==> config.mk <==
export PLATFORM = asap7
export DESIGN_NAME = led_frame_scheduler_flat
export DESIGN_NICKNAME = d
export VERILOG_FILES = /design/src/rtl/led_frame_scheduler_if.sv /design/src/rtl/led_frame_scheduler.sv /design/src/flat_wrapper.sv
export SDC_FILE = /design/constraint.sdc
export NUM_CORES = 1
export LEC_CHECK = 0
export ABC_CLOCK_PERIOD_IN_PS = 430
export BUFFER_PORTS_ARGS = -buffer_cell BUFx2_ASAP7_75t_R
export CAP_MARGIN = 20
export CORE_MARGIN = 1.2
export CORE_UTILIZATION = 60
export CORNER = TC
export DETAILED_ROUTE_END_ITERATION = 10
export GPL_TIMING_DRIVEN = 0
export PLACE_DENSITY = 0.84
export REMOVE_ABC_BUFFERS = 1
export SKIP_LAST_GASP = 1
export SLEW_MARGIN = 20
export SYNTH_ARGS = -nofsm -noshare
export SYNTH_HDL_FRONTEND = slang
export SYNTH_SLANG_ARGS = --single-unit
==> constraint.sdc <==
# times in ps, capacitances in fF
create_clock -name CLK -period 430 [get_ports CLK]
set_input_delay 43 -clock CLK [delete_from_list [all_inputs] [get_ports CLK]]
set_output_delay 43 -clock CLK [all_outputs]
set_load 1 [all_outputs]
==> src/rtl/led_frame_scheduler_if.sv <==
// led_frame_scheduler_if
// Groups the loader write port, the pixel-writer handshake and the frame
// status outputs of led_frame_scheduler.
//   master : the scheduler itself (drives px_*, frame_*, swap_ack, active_buf)
//   slave  : its environment (loader drives wr_*, pixel writer drives px_busy)
// Signals:
//   wr_en / wr_addr[3:0] / wr_data[7:0] : byte write into the back buffer
//   wr_commit                           : request a front/back swap
//   px_valid / px_value[7:0] / px_busy  : byte strobe to the pixel writer
//   frame_busy / frame_done             : frame in progress / frame finished
//   swap_ack / active_buf               : swap taken / current front bank
interface led_frame_scheduler_if;
  logic       wr_en;
  logic [3:0] wr_addr;
  logic [7:0] wr_data;
  logic       wr_commit;
  logic       px_valid;
  logic [7:0] px_value;
  logic       px_busy;
  logic       frame_busy;
  logic       frame_done;
  logic       swap_ack;
  logic       active_buf;

  modport master (
    input  wr_en, wr_addr, wr_data, wr_commit, px_busy,
    output px_valid, px_value, frame_busy, frame_done, swap_ack, active_buf
  );

  modport slave (
    output wr_en, wr_addr, wr_data, wr_commit, px_busy,
    input  px_valid, px_value, frame_busy, frame_done, swap_ack, active_buf
  );
endinterface

==> src/rtl/led_frame_scheduler.sv <==
// led_frame_scheduler
// Streams complete frames (header byte + 16 front-buffer bytes) to the LED
// pixel writer. Two 16-byte banks are used ping-pong: the loader writes the
// back bank, a commit swaps the banks and starts a frame at once; otherwise a
// frame is sent on every refresh-counter wrap that finds the scheduler idle.
// Ports:
//   CLK  : clock
//   RST  : synchronous active-high reset (control state only, banks retained)
//   bus  : led_frame_scheduler_if.master (write port, writer handshake, status)
module led_frame_scheduler #(
  parameter int         REFRESH_CYCLES = 12_000_000,
  parameter logic [7:0] CMD_BYTE       = 8'hF1,
  parameter int         ACCEPT_TIMEOUT = 3
) (
  input  logic                   CLK,
  input  logic                   RST,
  led_frame_scheduler_if.master  bus
);

  localparam int               CNT_W    = $clog2(REFRESH_CYCLES);
  localparam logic [CNT_W-1:0] CNT_LAST = CNT_W'(REFRESH_CYCLES - 1);
  localparam int               TO_W     = $clog2(ACCEPT_TIMEOUT + 1);
  localparam logic [TO_W-1:0]  TO_LAST  = TO_W'(ACCEPT_TIMEOUT - 1);

  typedef enum logic [2:0] {
    S_IDLE,
    S_HDR,
    S_WAIT_HI,
    S_WAIT_LO,
    S_DATA,
    S_DONE
  } state_t;

  state_t           state_q, state_d;
  logic [CNT_W-1:0] cnt_q, cnt_d;
  logic [TO_W-1:0]  to_q, to_d;
  logic [3:0]       byte_idx_q, byte_idx_d;
  logic             hdr_q, hdr_d;
  logic             swap_pending_q, swap_pending_d;
  logic             active_buf_q, active_buf_d;
  logic             px_valid_q, px_valid_d;
  logic [7:0]       px_value_q, px_value_d;
  logic             frame_busy_q, frame_busy_d;
  logic             frame_done_q, frame_done_d;
  logic             swap_ack_q, swap_ack_d;
  logic [3:0]       nxt_idx;
  logic             tick;

  // Bank 0 occupies entries 0..15, bank 1 entries 16..31.
  logic [7:0] mem_q [32];

  // Free-running refresh counter; tick marks the wrap cycle.
  assign tick  = (cnt_q == CNT_LAST);
  assign cnt_d = tick ? '0 : cnt_q + 1'b1;

  always_comb begin
    state_d        = state_q;
    to_d           = to_q;
    byte_idx_d     = byte_idx_q;
    hdr_d          = hdr_q;
    active_buf_d   = active_buf_q;
    swap_pending_d = swap_pending_q | bus.wr_commit;
    px_valid_d     = 1'b0;
    px_value_d     = px_value_q;
    frame_busy_d   = frame_busy_q;
    frame_done_d   = 1'b0;
    swap_ack_d     = 1'b0;
    nxt_idx        = byte_idx_q + 4'd1;

    case (state_q)
      S_IDLE: begin
        // A pending swap takes priority and also absorbs a coincident tick.
        if (swap_pending_q) begin
          active_buf_d   = ~active_buf_q;
          swap_ack_d     = 1'b1;
          swap_pending_d = bus.wr_commit;
          state_d        = S_HDR;
        end else if (tick) begin
          state_d = S_HDR;
        end
      end
      S_HDR: begin
        byte_idx_d = 4'd0;
        hdr_d      = 1'b1;
        if (!bus.px_busy) begin
          px_value_d   = CMD_BYTE;
          px_valid_d   = 1'b1;
          frame_busy_d = 1'b1;
          to_d         = '0;
          state_d      = S_WAIT_HI;
        end
      end
      S_WAIT_HI: begin
        // A writer that never shows busy still lets the byte through.
        if (bus.px_busy || (to_q == TO_LAST)) begin
          state_d = S_WAIT_LO;
        end else begin
          to_d = to_q + 1'b1;
        end
      end
      S_WAIT_LO: begin
        if (!bus.px_busy) begin
          if (hdr_q || (byte_idx_q != 4'd15)) begin
            state_d = S_DATA;
          end else begin
            state_d = S_DONE;
          end
        end
      end
      S_DATA: begin
        // First data byte after the header is index 0, later ones advance.
        if (hdr_q) begin
          nxt_idx = 4'd0;
        end
        byte_idx_d = nxt_idx;
        hdr_d      = 1'b0;
        px_value_d = mem_q[{active_buf_q, nxt_idx}];
        px_valid_d = 1'b1;
        to_d       = '0;
        state_d    = S_WAIT_HI;
      end
      S_DONE: begin
        frame_done_d = 1'b1;
        frame_busy_d = 1'b0;
        state_d      = S_IDLE;
      end
      default: state_d = S_IDLE;
    endcase
  end

  always_ff @(posedge CLK) begin
    if (RST) begin
      state_q        <= S_IDLE;
      cnt_q          <= '0;
      to_q           <= '0;
      byte_idx_q     <= 4'd0;
      hdr_q          <= 1'b0;
      swap_pending_q <= 1'b0;
      active_buf_q   <= 1'b0;
      px_valid_q     <= 1'b0;
      px_value_q     <= 8'h00;
      frame_busy_q   <= 1'b0;
      frame_done_q   <= 1'b0;
      swap_ack_q     <= 1'b0;
    end else begin
      state_q        <= state_d;
      cnt_q          <= cnt_d;
      to_q           <= to_d;
      byte_idx_q     <= byte_idx_d;
      hdr_q          <= hdr_d;
      swap_pending_q <= swap_pending_d;
      active_buf_q   <= active_buf_d;
      px_valid_q     <= px_valid_d;
      px_value_q     <= px_value_d;
      frame_busy_q   <= frame_busy_d;
      frame_done_q   <= frame_done_d;
      swap_ack_q     <= swap_ack_d;
    end
  end

  // Frame storage is data, not control: it is never reset. Writes always go
  // to the bank that is not currently being displayed.
  always_ff @(posedge CLK) begin
    if (bus.wr_en) begin
      mem_q[{~active_buf_q, bus.wr_addr}] <= bus.wr_data;
    end
  end

  assign bus.px_valid   = px_valid_q;
  assign bus.px_value   = px_value_q;
  assign bus.frame_busy = frame_busy_q;
  assign bus.frame_done = frame_done_q;
  assign bus.swap_ack   = swap_ack_q;
  assign bus.active_buf = active_buf_q;

endmodule

==> src/flat_wrapper.sv <==
// flat-port wrapper written by rule: the top's interface ports become plain ports
module led_frame_scheduler_flat 
#(
  parameter int         REFRESH_CYCLES = 12_000_000,
  parameter logic [7:0] CMD_BYTE       = 8'hF1,
  parameter int         ACCEPT_TIMEOUT = 3
)
  (CLK, RST, bus_wr_en, bus_wr_addr, bus_wr_data, bus_wr_commit, bus_px_busy, bus_px_valid, bus_px_value, bus_frame_busy, bus_frame_done, bus_swap_ack, bus_active_buf);
  led_frame_scheduler_if bus_i ();
  input  logic CLK;
  input  logic RST;
  input wire logic [$bits(bus_i.wr_en)-1:0] bus_wr_en;
  input wire logic [$bits(bus_i.wr_addr)-1:0] bus_wr_addr;
  input wire logic [$bits(bus_i.wr_data)-1:0] bus_wr_data;
  input wire logic [$bits(bus_i.wr_commit)-1:0] bus_wr_commit;
  input wire logic [$bits(bus_i.px_busy)-1:0] bus_px_busy;
  output wire logic [$bits(bus_i.px_valid)-1:0] bus_px_valid;
  output wire logic [$bits(bus_i.px_value)-1:0] bus_px_value;
  output wire logic [$bits(bus_i.frame_busy)-1:0] bus_frame_busy;
  output wire logic [$bits(bus_i.frame_done)-1:0] bus_frame_done;
  output wire logic [$bits(bus_i.swap_ack)-1:0] bus_swap_ack;
  output wire logic [$bits(bus_i.active_buf)-1:0] bus_active_buf;
  assign bus_i.wr_en = bus_wr_en;
  assign bus_i.wr_addr = bus_wr_addr;
  assign bus_i.wr_data = bus_wr_data;
  assign bus_i.wr_commit = bus_wr_commit;
  assign bus_i.px_busy = bus_px_busy;
  assign bus_px_valid = bus_i.px_valid;
  assign bus_px_value = bus_i.px_value;
  assign bus_frame_busy = bus_i.frame_busy;
  assign bus_frame_done = bus_i.frame_done;
  assign bus_swap_ack = bus_i.swap_ack;
  assign bus_active_buf = bus_i.active_buf;
  led_frame_scheduler #(.REFRESH_CYCLES(REFRESH_CYCLES), .CMD_BYTE(CMD_BYTE), .ACCEPT_TIMEOUT(ACCEPT_TIMEOUT)) u_core (.CLK(CLK), .RST(RST), .bus(bus_i));
endmodule
; ---- Word level (Yosys, flattened, before mapping)
; Memories as Yosys holds them, arrays and structs flattened.
; Cells that the tools add are included.
[totals]
word_cells = 71
memories = 1
ram_bits = 256
register_bits = 48
[memory_table]
columns = name, depth, width, read_ports, rd_clocked_by_memory_dff, wr, line
row1 = u_core.mem_q, 32, 8, 1, 0, 1, led_frame_scheduler.sv:50  ; logic [7:0] mem_q [32];
[op_classes]
addsub = 3
n_reduce_logical = 13
eq_ne = 13
n_bitwise = 3
n_mux = 26
[op_table]
columns = cell, count
row1 = $add A24 B1 Y24 const B, 1
row2 = $eq A24 B24 Y1 const B, 1
row3 = $pmux W8 S2, 1
row4 = $mux W3, 5
row5 = $pmux W3 S5, 1
row6 = $mux W1, 9
row7 = $mux W4, 2
row8 = $mux W8, 1
row9 = $pmux W4 S2, 1
row10 = $eq A3 B2 Y1 const B, 2
row11 = $eq A3 B3 Y1 const B, 2
row12 = $ne A2 B2 Y1 const B, 3
row13 = $pmux W1 S2, 3
row14 = $pmux W2 S3, 1
row15 = $reduce_and A2 Y1, 3
row16 = $add A4 B1 Y4 const B, 1
row17 = $mux W2, 2
row18 = $ne A4 B4 Y1 const B, 1
row19 = $reduce_and A4 Y1, 1
row20 = $reduce_bool A2 Y1, 2
row21 = $reduce_or A2 Y1, 2
row22 = $eq A3 B1 Y1 const B, 1
row23 = $logic_not A3 Y1, 1
row24 = $ne A3 B1 Y1 const B, 1
row25 = other kinds (8), 10

; ---- Longest topological paths before layout
; Gate-level depths: netlist (run 1).
[depth]
word_depth = 5
mapped_depth = 10
ltp_nobuf = 7

; ---- Least setup slack after synthesis (run 1)
; OpenSTA, ideal clock, no wires.
[synth_timing]
kind = register to register
startpoint = register u_core.cnt_q[0]
endpoint = register u_core.cnt_q[23]
setup_ps = 17.3
setup_slack_ps = 34.9
synth_period_minus_slack_ps = 395.1
stages_incl_launch_ff = 8
arrival_time_ps = 377.8
n_path_buf = 0
cell_sequence = DFFHQNx1 OR5x1 OR5x1 OR4x1 OR3x1 OR4x1 XOR2x2 AND2x2
[synth_via]
elab_chain_len = 2
[synth_rtl]
columns = item, line
row1 = "start, declared", led_frame_scheduler.sv:35  ; logic [CNT_W-1:0] cnt_q, cnt_d;
row2 = "start signal, assigned", led_frame_scheduler.sv:147  ; cnt_q <= cnt_d;
row3 = "parallel branches: the longest is 2 deep, another holds $add A24 B1 Y24", n/a
; Parallel ways; which one is timed is not known.
; A chain may end at the register's enable or synchronous reset.

; ---- Final worst setup path (run 1)
[layout_timing]
startpoint = register u_core.byte_idx_q[0]
endpoint = register u_core.px_value_q[4] (netlist: u_core.bus.px_value[4])
[layout_via]
elab_chain_len = 5
[layout_rtl]
columns = item, line
row1 = "start, declared", led_frame_scheduler.sv:37  ; logic [3:0] byte_idx_q, byte_idx_d;
row2 = "start signal, assigned", led_frame_scheduler.sv:149  ; byte_idx_q <= byte_idx_d;
row3 = $add A4 B1 Y4, led_frame_scheduler.sv:68  ; nxt_idx = byte_idx_q + 4'd1;
row4 = $mux W4, led_frame_scheduler.sv:112  ; if (hdr_q) begin
row5 = $mux W4, led_frame_scheduler.sv:70  ; case (state_q)
row6 = $mem_v2 Z32 W8, n/a
row7 = $pmux W8 S2, led_frame_scheduler.sv:70
row8 = "end signal, assigned", led_frame_scheduler.sv:154  ; px_value_q <= px_value_d;
row9 = "end, declared", led_frame_scheduler.sv:42  ; logic [7:0] px_value_q, px_value_d;
; No other way between the ends. The select of a mux whose other input is x is not followed.

==> results.yml, run 1 <==
route:
  drt_drc_violations_left: 0
  postRouteAntennaNets: 0
  detailedRoute.firstIterationViolations: 454
  number_of_vias_after_detailed_routing: 14680
  post_drt_via_cell_ratio: 8.669
  drt_pre_antenna_iters: 4
  post_drt_wl_per_cell_um: 2.682
  drt-total-wl_mm: 4.541
finish:
  areaGrowthSynthToFinish_pct: 6.444
  layout.cells.most_common: "DFFHQNx1_ASAP7_75t_R"
  postLayoutCellArea_um2: 217.5
  finalNetCount: 1549
  final_cell_mix: "300 x DFFHQNx1_ASAP7_75t_R, 203 x NAND2x1_ASAP7_75t_R, 176 x OA21x2_ASAP7_75t_R"
  n_antenna_cell: 0
  drive_gt1_share_pct: 29.51
  fin_util_pct: 65.48
worst_setup_path:
  cp_max_fo: 14
  timing.critical_path.to_type: "flip-flop"
  reg_to_reg_startpoint: "u_core.byte_idx_q[0]"
  cp.arrival_ps: 506
  cp_data_required_time_ps: 508
  regToRegEndpoint: "u_core.bus.px_value[4]"
  crit_path_start_kind: "flip-flop"
  reg2regPathDepth: 9
  worst-setup-path-type: "flip-flop to flip-flop"
  regToRegSetupSlack_ps: 2
floorplan:
  dieHeight_um: 20.85
  initial_utilization_pct: 61.52
  std_cell_rows: 67
  chipWidth_um: 20.85
  fp.dieArea_um2: 434.8
  coreArea_um2: 332.1
  io-pin-count: 30
timing:
  worst_pin_slew_ps: 159.0
  final_min_period_over_clock_period_pct: 99.52
  skew_ps: 6.297
  setup_slack_ps: 2.046
  post_layout_minimum_cycle_time_ps: 428.0
  timing.fmax_ghz: 2.337
  maxSlewHeadroom_pct: 50.32
  hold_viol: 0
  grt_setup_unrepaired: "yes"
  slew_viol_final: 0
  report.final.setup_viol: 0
run_status:
  outcome: "complete, no violations"
power:
  power_report.internal_total_w: 0.001934
  share_seq_of_total_power_pct: 48.3
  irDropWorstVdd_mv: 3.499
  net-switching-power_w: 0.0007156
  combinationalPowerShare_pct: 25.1
  power_leakage_nw: 202.4
  power.density_cell_area_nw_per_um2: 12180
  switching_share_pct: 27.00
  clkPwrFrac_pct: 26.6
min_path:
  min_delay_path_depth: 3
  timing.hold.worst.class: "input pin to flip-flop"
  hold_wc_startpoint: "RST"
  hold-path-endpoint: "u_core.bus.px_value[7]"
logic_synthesis:
  ys_seq_elements: 304
  synth_area_um2: 204.3
  postSynthAreaPerCell_um2: 0.1328
  synth_compound_area_share_pct: 26.09
  synth-simple-area-share_pct: 24.93
  synth_sequential_area_ratio_pct: 43.39
  synth_comb_area_leader: "compound AO/OA/AOI/OAI gates"
  synth.lib_cells_used.distinct: 32
  post_synth_xor_area_fraction_pct: 0.4710
  synth-warning-count: 1
  synth_cells: 1539
  post_synth_fa_ha_maj_area_fraction_pct: 0
clocking:
  clkTransAtPathRegs_ps: 16
  clock-sinks: 304
  clock_tree.buffer_depth: 3
  root_buffer: "BUFx4_ASAP7_75t_R"
  tritoncts: "done"
  h-tree-depth: 2
  clkLatencyLatePin_ps: 97
  cts_made_buffers: 37
job:
  maxcap_violations: 0
placed_design:
  gp_congestion: 0.5978
  placement.cell_area_um2: 204.7
  place_hpwl_mm: 2.742
  placement.io_buffers: 29
  place_ws_ps: -195.8
global_route:
  grt_remaining_overflow: 0
  grt_first_pass_wirelength_mm: 6.798
  grt_start_max_net_pins: 42
  grtUsageTotal_pct: 12.15
  grt_pass1_vias: 12480
[power groups by stage]
stage / clock network (W) / registers [W] / logic, W
2_1_floorplan: 0 / 0.00131 / 0.000523
3_3_place_gp: 0 / 0.00133 / 0.000596
3_5_place_dp: 0 / 0.00131 / 0.000635
4_1_cts: 0.000703 / 0.00128 / 0.000648
5_1_grt: 0.000732 / 0.00129 / 0.000688
6_report: 0.000705 / 0.00128 / 0.000665
[layer usage]
metal  wire length [um]  up-vias  GRT usage, %
M7                    0        -             0
M1                    -     5384             -
M4                  681      121         3.004
M5                  103        7         1.991
M6                    5        0             0
M3                 2122     1168         23.92
M2                 1628     7997         30.22
[cells in the mapped netlist, drive strengths merged]
library cell,number,area [um^2]
DFFHQN,304,88.65
NAND2,204,17.85
OA21,176,17.96
AO21,169,14.78
BUF,119,8.675
NOR2,115,10.06
AND3,111,9.710
OR3,48,4.199
AND2,46,4.024
INV,41,1.793
OA211,39,4.549
AO221,28,4.082
OR4,22,2.245
OA22,18,2.624
OR2,16,1.400
AO32,12,1.400
AO22,9,1.181
AOI21,9,1.050
OAI21,8,0.9331
OAI22,8,1.166
XOR2,6,0.9623
AOI221,5,1.021
AO222,4,0.6998
OA222,4,0.6998
AND4,3,0.3062
AOI22,3,0.4374
NOR3,3,0.4811
OR5,3,0.3499
AOI211,2,0.3499
NAND3,2,0.3208
OA31,1,0.2187
OA33,1,0.1458
[worst max-delay path by stage]
| stage | slack (ps) | cells after the start | to | startpoint |
|---|---|---|---|---|
| finish | 2 | 9 | u_core.bus.px_value[4] | u_core.byte_idx_q[0] |
| floorplan | -322 | 7 | u_core.bus.px_value[2] | u_core.hdr_q |
| CTS | 3 | 9 | u_core.bus.px_value[2] | u_core.hdr_q |
| detailed placement | -196 | 10 | u_core.bus.px_value[2] | u_core.byte_idx_q[1] |
| global route | -3 | 11 | u_core.bus.px_value[2] | u_core.hdr_q |
| global placement | -575 | 7 | u_core.bus.px_value[2] | u_core.hdr_q |
[sequential cells by signal (all words and copies together), names as in the netlist]
name and cells:
u_core.bus.px_value 8, u_core.to_q 2, u_core.swap_pending_q 1, u_core.bus.frame_done 1, u_core.bus.swap_ack 1, u_core.bus.px_valid 1
u_core.bus.active_buf 1, u_core.hdr_q 1, u_core.state_q 3, u_core.bus.frame_busy 1, u_core.byte_idx_q 4, u_core.cnt_q 24
u_core.mem_q 256
[metrics by stage]
step,hold WS (ps),power (W),std cells,setup TNS [ps]
3_3_place_gp,62.15,0.001921,1583,-5797
6_report,5.355,0.002650,1693,0
2_1_floorplan,37.71,0.001831,1420,-2983
5_1_grt,0.7093,0.002709,1693,-2.754
3_5_place_dp,62.46,0.001943,1599,-1265
4_1_cts,0.1028,0.002629,1684,0
[worst max-delay path, stage by stage (launching register included)]
cell and delay, ps:
DFFHQNx2_ASAP7_75t_R 68, BUFx6f_ASAP7_75t_R 27, INVx1_ASAP7_75t_R 54, BUFx6f_ASAP7_75t_R 40
NAND2x1_ASAP7_75t_R 44, OA22x2_ASAP7_75t_R 42, OA211x2_ASAP7_75t_R 37, OR3x1_ASAP7_75t_R 38
OA21x2_ASAP7_75t_R 30, AOI221x1_ASAP7_75t_R 15
[kinds of logic (layout without fill, tap and decap cells)]
group | count (synthesis) | count (layout)
and+or+nand+nor | 573 | 573
xor gates and xnor gates | 6 | 8
buffers and inverters | 160 | 178
DFF | 304 | 304
AOI/OAI and AO/OA | 496 | 496
[area by class of cell]
cell class	count	area, um^2
repair buffers	71	7.684
clock inverters	1	0.07290
fillers	1599	114.6
flip-flops and latches	304	88.73
well taps	134	3.907
multi-input cells	1077	105.7
clock buffers	65	9.492
inverters	41	1.881
[what timing repair did]
action | in CTS | in global routing
hold buffers | 5 | 1
setup endpoints to repair | 9 | 18
gates cloned | 2 | 2
pin swaps | 3 | 2
gates resized for setup | 7 | 4
hold endpoints to repair | 12 | 1
setup buffers | 12 | 6
Note: power is estimated with default switching activity, not from simulation.
==> inputs of run 2 (changes only) <==
Settings changed: CORE_UTILIZATION 60 to 53, PLACE_DENSITY 0.84 to 0.76.
==> results.yml, run 2 (same netlist as run 1, synthesis figures left out) <==
clocking:
  clock_tree.buffer_depth: 3
  tritoncts: "done"
  cts_made_buffers: 37
  clock-sinks: 304
  clkTransAtPathRegs_ps: 16
  clkLatencyLatePin_ps: 98
  h-tree-depth: 2
  root_buffer: "BUFx4_ASAP7_75t_R"
finish:
  drive_gt1_share_pct: 29.36
  sequential_cell_area_um2: 88.73
  top_register: "u_core.mem_q"
  largest_register_ffs: 256
  layout.cells.most_common: "DFFHQNx1_ASAP7_75t_R"
  postLayoutCellArea_um2: 217.4
  fillerInstances: 1875
  finalNetCount: 1544
  multi_input_comb_area_um2: 106.0
  n_antenna_cell: 0
  areaGrowthSynthToFinish_pct: 6.408
  final_cell_mix: "300 x DFFHQNx1_ASAP7_75t_R, 202 x NAND2x1_ASAP7_75t_R, 176 x OA21x2_ASAP7_75t_R"
floorplan:
  chipWidth_um: 22.03
  io-pin-count: 30
  fp.dieArea_um2: 485.5
  coreArea_um2: 380.0
  initial_utilization_pct: 53.77
  std_cell_rows: 72
  dieHeight_um: 22.03
timing:
  post_layout_minimum_cycle_time_ps: 416.1
  skew_ps: 7.857
  timing.fmax_ghz: 2.403
  report.final.setup_viol: 0
  hold_viol: 0
  maxSlewHeadroom_pct: 30.10
  worst_pin_slew_ps: 223.7
  slew_viol_final: 0
  final_min_period_over_clock_period_pct: 96.78
  grt_setup_unrepaired: "no"
placed_design:
  place_hpwl_mm: 2.800
  placement.cell_area_um2: 205.5
  gp_congestion: 0.5691
  placement.io_buffers: 29
global_route:
  grt_start_max_net_pins: 44
  grt_pass1_vias: 12350
  grtUsageTotal_pct: 10.99
  grt_first_pass_wirelength_mm: 6.808
  grt_remaining_overflow: 0
worst_setup_path:
  cp.arrival_ps: 495
  cp_data_required_time_ps: 509
  cp_max_fo: 35
  timing.critical_path.to_type: "flip-flop"
  worst-setup-path-type: "flip-flop to flip-flop"
  crit_path_start_kind: "flip-flop"
power:
  report.power.total_w: 0.002612
  power_leakage_nw: 201.9
  power.density_cell_area_nw_per_um2: 12010
  irDropWorstVdd_mv: 3.449
route:
  drt-total-wl_mm: 4.517
  post_drt_wl_per_cell_um: 2.662
  post_drt_via_cell_ratio: 8.421
  wl_m3_mm: 2.115
  m4_length_um: 570
  drt_drc_violations_left: 0
  detailedRoute.firstIterationViolations: 341
  drt_pre_antenna_iters: 4
  postRouteAntennaNets: 0
  wl_m2_mm: 1.726
  number_of_vias_after_detailed_routing: 14290
job:
  maxcap_violations: 0
min_path:
  timing.hold.worst.class: "input pin to flip-flop"
run_status:
  outcome: "complete, no violations"
==> run 2: path summary, 6_finish.rpt <==
| kind | slack [ps] | end | cells past startpoint | start |
|---|---|---|---|---|
| hold reg to reg | 65 | u_core.mem_q[21][4] | 2 | u_core.mem_q[21][4] |
| setup reg to reg | 14 | u_core.bus.px_value[2] | 10 | u_core.hdr_q |
| setup / recovery | 14 | u_core.bus.px_value[2] | 10 | u_core.hdr_q |
| hold / removal | 11 | u_core.bus.frame_busy | 4 | bus_px_busy |
==> run 2: per-layer routing <==
metal	share of wire [%]	GRT usage, %
M4	13	2.907
M3	47	21.32
M5	2.3	2.072
M2	38	27.33
M6	0	0
M7	0	0
==> run 2: cell type report <==
class | instances | area share (%)
clock buffer | 64 | 4.131
clock inverter | 1 | 0.03353
inverter | 41 | 0.8852
multi-input combinational | 1077 | 48.77
sequential | 304 | 40.81
tap | 144 | 1.931
timing repair buffer | 66 | 3.433
==> run 2: per-stage QoR <==
stage          hold slack, ps  std cells  TNS [ps]  worst slack (ps)  util (%)
2_1_floorplan           37.71       1420     -2983            -322.5         -
3_3_place_gp            63.86       1593     -6142            -609.0     53.15
3_5_place_dp            63.28       1610     -1089            -158.3     54.08
4_1_cts                 1.210       1690         0             4.314     56.94
5_1_grt                 7.047       1697         0             7.726     57.21
6_report                10.89       1697         0             13.86     57.21
==> run 2: where the power goes <==
group / internal [W] / switching (W)
registers: 0.00115 / 0.000130
logic: 0.000381 / 0.000280
clock network: 0.000377 / 0.000295
total: 0.00191 / 0.000704
==> run 2: repair_timing <==
item	4_1_cts	5_1_grt
endpoints found under the setup margin	9	11
setup buffers	7	6
pin swaps	2	2
resized for setup	9	7
hold buffers	6	1
endpoints found under the hold margin	13	1
gates cloned	2	0
==> run 2: critical path, stage by stage, from the launching register on <==
cell and delay (ps):
DFFHQNx3_ASAP7_75t_R 69, BUFx16f_ASAP7_75t_R 27, INVx5_ASAP7_75t_R 18, BUFx6f_ASAP7_75t_R 25, BUFx6f_ASAP7_75t_R 25, OR3x1_ASAP7_75t_R 37
AND2x2_ASAP7_75t_R 33, OA211x2_ASAP7_75t_R 41, OR4x1_ASAP7_75t_R 41, OR4x1_ASAP7_75t_R 43, NAND3x1_ASAP7_75t_R 19
